`src/rtl/factorial_accel.sv`:
```
// factorial_accel: iterative n! coprocessor for the MIPS SoC.
// It does one full-width multiply per cycle, counting down from n, and
// keeps a sticky overflow bit so the caller can tell when n! no longer
// fits in DATA_W bits. It talks to the processor through a start pulse
// and a level done flag.
module factorial_accel #(
  parameter int N_W    = 5,
  parameter int DATA_W = 32
) (
  input  logic              clk,
  input  logic              reset_n,
  input  logic              start,
  input  logic [N_W-1:0]    n,
  output logic              busy,
  output logic              done,
  output logic              error,
  output logic [DATA_W-1:0] result
);

  typedef enum logic {
    IDLE = 1'b0,
    MUL  = 1'b1
  } state_t;

  state_t            state, state_next;
  logic [DATA_W-1:0] acc, acc_next;
  logic [N_W-1:0]    cnt, cnt_next;
  logic              ovf, ovf_next;
  logic              done_next, error_next;
  logic [DATA_W-1:0] result_next;
  logic [2*DATA_W-1:0] prod;

  // Double-width product. Any set bit in the upper half means the
  // running factorial no longer fits in DATA_W bits.
  assign prod = {{DATA_W{1'b0}}, acc} * {{(2*DATA_W-N_W){1'b0}}, cnt};

  // busy is decoded from the state register, so it is still a registered output.
  assign busy = (state == MUL);

  // State and datapath registers. Reset leaves acc at 1, the identity for the product.
  always_ff @(posedge clk or negedge reset_n) begin
    if (!reset_n) begin
      state  <= IDLE;
      acc    <= DATA_W'(1);
      cnt    <= '0;
      ovf    <= 1'b0;
      done   <= 1'b0;
      error  <= 1'b0;
      result <= '0;
    end else begin
      state  <= state_next;
      acc    <= acc_next;
      cnt    <= cnt_next;
      ovf    <= ovf_next;
      done   <= done_next;
      error  <= error_next;
      result <= result_next;
    end
  end

  // Next-state and datapath logic. Every register holds its value unless a transition changes it.
  always_comb begin
    state_next  = state;
    acc_next    = acc;
    cnt_next    = cnt;
    ovf_next    = ovf;
    done_next   = done;
    error_next  = error;
    result_next = result;
    case (state)
      IDLE: begin
        if (start) begin
          state_next = MUL;
          acc_next   = DATA_W'(1);
          cnt_next   = n;
          ovf_next   = 1'b0;
          done_next  = 1'b0;
          error_next = 1'b0;
        end
      end
      MUL: begin
        if (cnt > N_W'(1)) begin
          acc_next = prod[DATA_W-1:0];
          ovf_next = ovf | (|prod[2*DATA_W-1:DATA_W]);
          cnt_next = cnt - N_W'(1);
        end else begin
          result_next = ovf ? {DATA_W{1'b1}} : acc;
          error_next  = ovf;
          done_next   = 1'b1;
          state_next  = IDLE;
        end
      end
      default: state_next = IDLE;
    endcase
  end

endmodule

```
`config.mk`:
```
export PLATFORM = ihp-sg13g2
export DESIGN_NAME = factorial_accel
export DESIGN_NICKNAME = d
export VERILOG_FILES = /design/src/rtl/factorial_accel.sv
export SDC_FILE = /design/constraint.sdc
export NUM_CORES = 1
export LEC_CHECK = 0
export ABC_AREA = 1
export BUFFER_PORTS_ARGS = -buffer_cell sg13g2_buf_2
export CAP_MARGIN = 25
export CELL_PAD_IN_SITES_DETAIL_PLACEMENT = 1
export CELL_PAD_IN_SITES_GLOBAL_PLACEMENT = 1
export CORE_UTILIZATION = 44
export DETAILED_ROUTE_END_ITERATION = 8
export PLACE_DENSITY = 0.88
export SETUP_SLACK_MARGIN = 0.4
export SYNTH_ARGS = -nofsm -noshare
export SYNTH_HDL_FRONTEND = slang
export SYNTH_SLANG_ARGS = --single-unit
```
`constraint.sdc`:
```
create_clock -name clk -period 2.7 [get_ports clk]
set_input_delay 0.54 -clock clk [delete_from_list [all_inputs] [get_ports clk]]
set_output_delay 0.54 -clock clk [all_outputs]
set_load 0.005 [all_outputs]
```
* Word-level counts from Yosys, hierarchy flattened
Cells that the tools add are included.
Word-level totals: bits in registers 73, output and inout bits 35, logic and storage cells 37, input bits 8
Cells by class: bitwise operators 3, reduce and logical (&&, ||, !) cells 4, order comparisons 1, $mul 1, eq/ne operators 3, muxes and demuxes 17, $add $sub $neg 1
Operator list (number):
- 2-to-1 mux 32 bit | 3
- case mux 32 bit (2 select lines) | 1
- multiplier 32 x 5 -> 37 bit | 1
- 2-to-1 mux 5 bit | 2
- case mux 5 bit (2 select lines) | 1
- case mux 1 bit (2 select lines) | 4
- 2-to-1 mux 1 bit | 6
- AND reduction 2 bit | 3
- greater-than comparator 5 x 1 -> 1 bit, second input constant | 1
- OR reduction 5 bit | 1
- subtractor 5 x 1 -> 5 bit, second input constant | 1
- != test 2 bit, second input constant | 2
- != test 2 x 1 -> 1 bit, second input constant | 1
- NOT 1 bit | 2
- OR 1 bit | 1

* Longest topological paths before layout
depth in word-level cells 5, mapped depth 44, mapped depth without buffers 43

* Worst setup path before layout
No wires, ideal clock.
kind register to register, from register cnt[3], to register ovf, arrival time 2.551 ns, period minus slack after synthesis 2.669 ns, setup time 0.118 ns, data required time 2.582 ns, stages on the path, launching flop included 36, slack 0.031 ns, path buffers 2, path through dfrbpq_1 -> buf_16 -> nand2_1 -> xnor2_1 -> xnor2_1 -> xnor2_1 -> xor2_1 -> xor2_1 -> xnor2_1 -> nor2_1 -> inv_1 -> nand2_2 -> nor2_1 -> inv_2 -> nor2_1 -> nor2b_2 -> nand2b_2 -> nand2_2 -> a21o_1 -> buf_8 -> nand2_2 -> nand2_2 -> nand2b_2 -> nand2_2 -> nand2_2 -> nand2_2 -> nand2_2 -> nand2_2 -> nand2_2 -> nand2_1 -> nand2_1 -> nand3_1 -> a21oi_1 -> nand3_1 -> nand2_1 -> nand2_2
Between the ends: word-level cells in the longest chain between the ends 5, elaborated cells between the ends (all ways) 8, classes of those cells mul: 1; order compare: 1; eq/ne: 1; mux: 2; bitwise: 1; reduce/logical: 2
Ends and longest elaborated chain:
- start: declaration | line 27 | logic [N_W-1:0] cnt, cnt_next;
- start signal: assignment | line 53 | cnt <= cnt_next;
- multiplier 32 x 5 -> 37 bit | line 35 | assign prod = {{DATA_W{1'b0}}, acc} * {{(2*DATA_W-N_W){1'b0}}, cnt};
- OR reduction 5 bit | line 84 | ovf_next = ovf | (|prod[2*DATA_W-1:DATA_W]);
- OR 1 bit | line 84
- 2-to-1 mux 1 bit | line 82 | if (cnt > N_W'(1)) begin
- case mux 1 bit (2 select lines) | line 70 | case (state)
- end signal: assignment | line 54 | ovf <= ovf_next;
- end: declaration | line 28 | logic ovf, ovf_next;
Several ways; a longest one is shown, not always the timed one. The select of a mux whose other input is x is not followed. A chain may end at the register's enable or synchronous reset.

* Worst setup path in the final report
from register cnt[3], to register acc[13]
Between the ends: word-level cells in the longest chain between the ends 3, elaborated cells between the ends (all ways) 6, classes of those cells mul: 1; order compare: 1; eq/ne: 1; mux: 2; reduce/logical: 1
Ends and longest elaborated chain:
- multiplier 32 x 5 -> 37 bit or greater-than comparator 5 x 1 -> 1 bit (tied branches) | line 35, 82
- 2-to-1 mux 32 bit or != test 2 x 1 -> 1 bit (tied branches)
- case mux 32 bit (2 select lines) or AND reduction 2 bit (tied branches)
- end signal: assignment | line 52 | acc <= acc_next;
- end: declaration | line 26 | logic [DATA_W-1:0] acc, acc_next;
Several ways; a longest one is shown, not always the timed one. The select of a mux whose other input is x is not followed.

==> summary by stage <==
Place
The last weighted congestion value of the routability-driven placer is 0.490. The port buffer count is 42. The HPWL reported at the end of detailed placement is 34.8 mm. OpenSTA, run right after detailed placement, puts the worst setup slack at -370 ps. The cell count after placement is 1719.

Status
The flow ran to the end, but the final reports show violations. The checks that failed: max-fanout violations, negative setup slack.

Synth
The share of synthesized area occupied by flip-flops and latches is 0.228. The number of distinct standard cells referenced by the synthesized netlist is 35. In the synthesized netlist, the number of instances is 1405. The synthesized design contains 73 register bits. The synthesis warning total is 1. The biggest area contributor in the post-synthesis netlist is sg13g2_dfrbpq_1. The number of nets in the synthesized netlist is 1413. Averaged over all synthesized cells, the footprint is 11.2 µm². After synthesis, the cell types taking the most area are sg13g2_dfrbpq_1, sg13g2_nand2_1, sg13g2_xnor2_1.

The share of Yosys cell area claimed by the top area cell type is 0.228. The area of the mapped netlist is 15700 µm².

Route
Dividing the detail-routed via count by the number of cells gives 7.13. Before antenna repair, the detailed router went through 5 iterations. After the first detailed-routing iteration, the DRC count stood at 1848.

For this block, the via count after detailed routing is 14151. Once detail routing completed, the nets flagged for antenna violations numbered 0. The routed wire length is 78.4 mm. The count of unresolved DRC violations after routing is 0. The routed length per placed instance is 39.5 µm.

Timing
The number of max-fanout violations in the final report is 1. Clock skew on the completed layout was measured at 13.1 ps. The minimum period implied by the final worst setup slack is 3810 ps. Of the available clock period, the critical path in the final layout requires 1.41. Setup violations remaining at the end of the flow were counted as 25.

The transition at the pin with the smallest max-transition slack is 401 ps. The final sum of negative setup slack is -19690 ps. The final worst setup slack is -1110 ps.

The relative max-transition margin is 0.840. Setup repair after global routing could not meet its margin everywhere. The hold violation count in the final report is 0.

The worst hold-check slack is 297 ps. Static timing analysis puts the maximum clock frequency at 262 MHz. The number of max-slew violations in the final report is 0.

Layout
The top cell types in the final layout, fill and taps aside, are sg13g2_buf_1, sg13g2_nand2_1, sg13g2_inv_1, sg13g2_xnor2_1, sg13g2_nand2_2. The filler-free cell count of the finished design is 1984. The share of post-route cells with drive strength above 1 is 0.193.

The number of nets in the final layout is 1979. The area growth from synthesis to layout is 35.6%. The count of inserted antenna diode cells is 0. The most common cell after layout, fill and taps aside is sg13g2_buf_1.

CTS
The number of buffers added by the clock tree synthesis step is 17. The clock passes through at most 2 buffers. The buffer cell driving the clock tree root is sg13g2_buf_8. TritonCTS built the clock tree. The total clock sinks is 73.

The hold buffer count at CTS is 0. After clock tree synthesis, the clock-pin slew on the worst setup and hold paths is 30 ps. The level count of the clock H-tree is 4.

The clock latency of the later-clocked register in the worst-skew pair is 320 ps.

Worst setup path
In this run the number of cells on the critical path is 32. The worst setup path is of the flip-flop to flip-flop kind. The worst register-to-register path begins at cnt[3]. STA classifies the critical path startpoint as a flip-flop. The required arrival time at the worst endpoint is 2870 ps. The critical path arrival is 3990 ps. The logic depth of the worst register-to-register path is 32. In this run the critical register-to-register path is captured at acc[13]. The dominant cell type by count on the critical path is sg13g2_buf_1. The worst register-to-register path has a setup slack of -1110 ps.

The standard cell with the maximum stage delay on the critical path is sg13g2_dfrbpq_2. The worst setup path is captured at a flip-flop. The largest single stage delay on the critical path is 270 ps. In this design, the largest share of critical-path delay is due to buffers and inverters.

Along the worst path, the maximum fanout reaches 7. The number of buffers and inverters on the critical path is 18.

Die
The row count is 49. The die is 224 µm tall. The die outline area is 50100 µm². The number of tap cells added at floorplan is 0.

The effective utilization at floorplan is 0.450. The horizontal die dimension is 224 µm. In this run the count of I/O pins placed on the die edge is 43. The total area inside the core boundary comes to 34900 µm².

Global routing
The number of global-route vias before repair was 12693. The first global-routing pass estimated 99.7 mm of wire. The Metal3 global-route usage is 0.206.

For this run, global-route usage on Metal2 was measured as 0.474. The pin count of the biggest net entering global routing is 17. The total overflow left after global routing is 0.

In the global route stage, overall resource usage came out at 0.177. The most heavily used metal layer in global routing is Metal2. The number of antenna violations at the first check in global routing is 0. The Metal4 track demand over resource in global routing is 0.0674.

Hold path
The worst hold path begins at result[13]. The instance count along the most critical hold path is 2. The type of the tightest min-delay check is flip-flop to flip-flop. The worst hold path terminates at result[13].

Run
The count of max-cap constraint violations is 0.
worst reg2reg max path: cells and delay by family, from the launching register on:
kind                      cells  stage delay, ps
AOI/OAI and AO/OA             2             240
xor gates and xnor gates      6            1210
buffers and inverters        18            1450
and+or+nand+nor               6             520
DFF                           1             270
cell usage after synthesis:
cell / count
sg13g2_nand2_1: 289
sg13g2_and3_1: 1
sg13g2_a21oi_2: 1
sg13g2_inv_1: 225
sg13g2_nand2b_1: 57
sg13g2_inv_2: 7
sg13g2_nand2_2: 58
sg13g2_a21oi_1: 93
sg13g2_o21ai_1: 63
sg13g2_nor3_2: 3
sg13g2_buf_16: 2
sg13g2_buf_4: 5
sg13g2_or2_2: 2
sg13g2_a22oi_1: 43
sg13g2_and2_1: 7
sg13g2_nor4_1: 1
sg13g2_buf_2: 5
sg13g2_nand4_1: 2
sg13g2_nor3_1: 6
sg13g2_buf_1: 39
sg13g2_nand3_1: 39
sg13g2_xor2_1: 67
sg13g2_a221oi_1: 1
sg13g2_nand3b_1: 4
sg13g2_nor2b_2: 1
sg13g2_nand2b_2: 3
sg13g2_nor4_2: 1
sg13g2_nor2b_1: 21
sg13g2_xnor2_1: 121
sg13g2_nor2_2: 12
sg13g2_inv_4: 1
sg13g2_nor2_1: 131
sg13g2_a21o_1: 5
sg13g2_buf_8: 16
sg13g2_dfrbpq_1: 73
logic make-up after synthesis:
family | Yosys count | share of synthesized area
and+or+nand+nor | 638 | 0.334
xor gates and xnor gates | 188 | 0.174
DFF | 73 | 0.228
buffers and inverters | 300 | 0.138
AOI/OAI and AO/OA | 206 | 0.126
sequential cells by signal (all words and copies together) (netlist names):
name    flops
acc        32
busy        1
cnt         5
done        1
error       1
ovf         1
result     32
layer usage:
metal / up-vias / wire length, µm
Metal1: 5471 / -
Metal2: 6718 / 32500
Metal3: 1909 / 26400
Metal4: 53 / 19300
Metal5: - / 239
layout make-up:
cell class              count  area [µm²]
multi-input cells        1032       10500
clock buffers              25         807
fillers                  2808       13600
clock inverters             7        38.1
repair buffers            614        4980
flip-flops and latches     73        3590
inverters                 233        1320
per-stage QoR:
stage | cell area, µm² | utilization
3_3_place_gp | 17800 | 0.511
2_1_floorplan | 15700 | -
6_report | 21200 | 0.610
4_1_cts | 20400 | 0.585
3_5_place_dp | 17800 | 0.511
5_1_grt | 21200 | 0.610
how the worst max path moves through the flow:
stage	start	to	slack, ps
2_1_floorplan	cnt[4]	ovf	80
3_3_place_gp	cnt[4]	ovf	-80
3_5_place_dp	cnt[4]	ovf	-370
4_1_cts	cnt[3]	ovf	-360
5_1_grt	cnt[4]	acc[9]	-1250
6_report	cnt[3]	acc[13]	-1110
repair_timing:
action,4_1_cts,5_1_grt
pin swaps,116,98
gates resized for setup,118,95
endpoints found under the hold margin,0,0
endpoints found under the setup margin,24,30
setup buffers,167,66
Power is not shown: default switching activity piles up to over one toggle a cycle in this logic, so the estimate is an artifact.
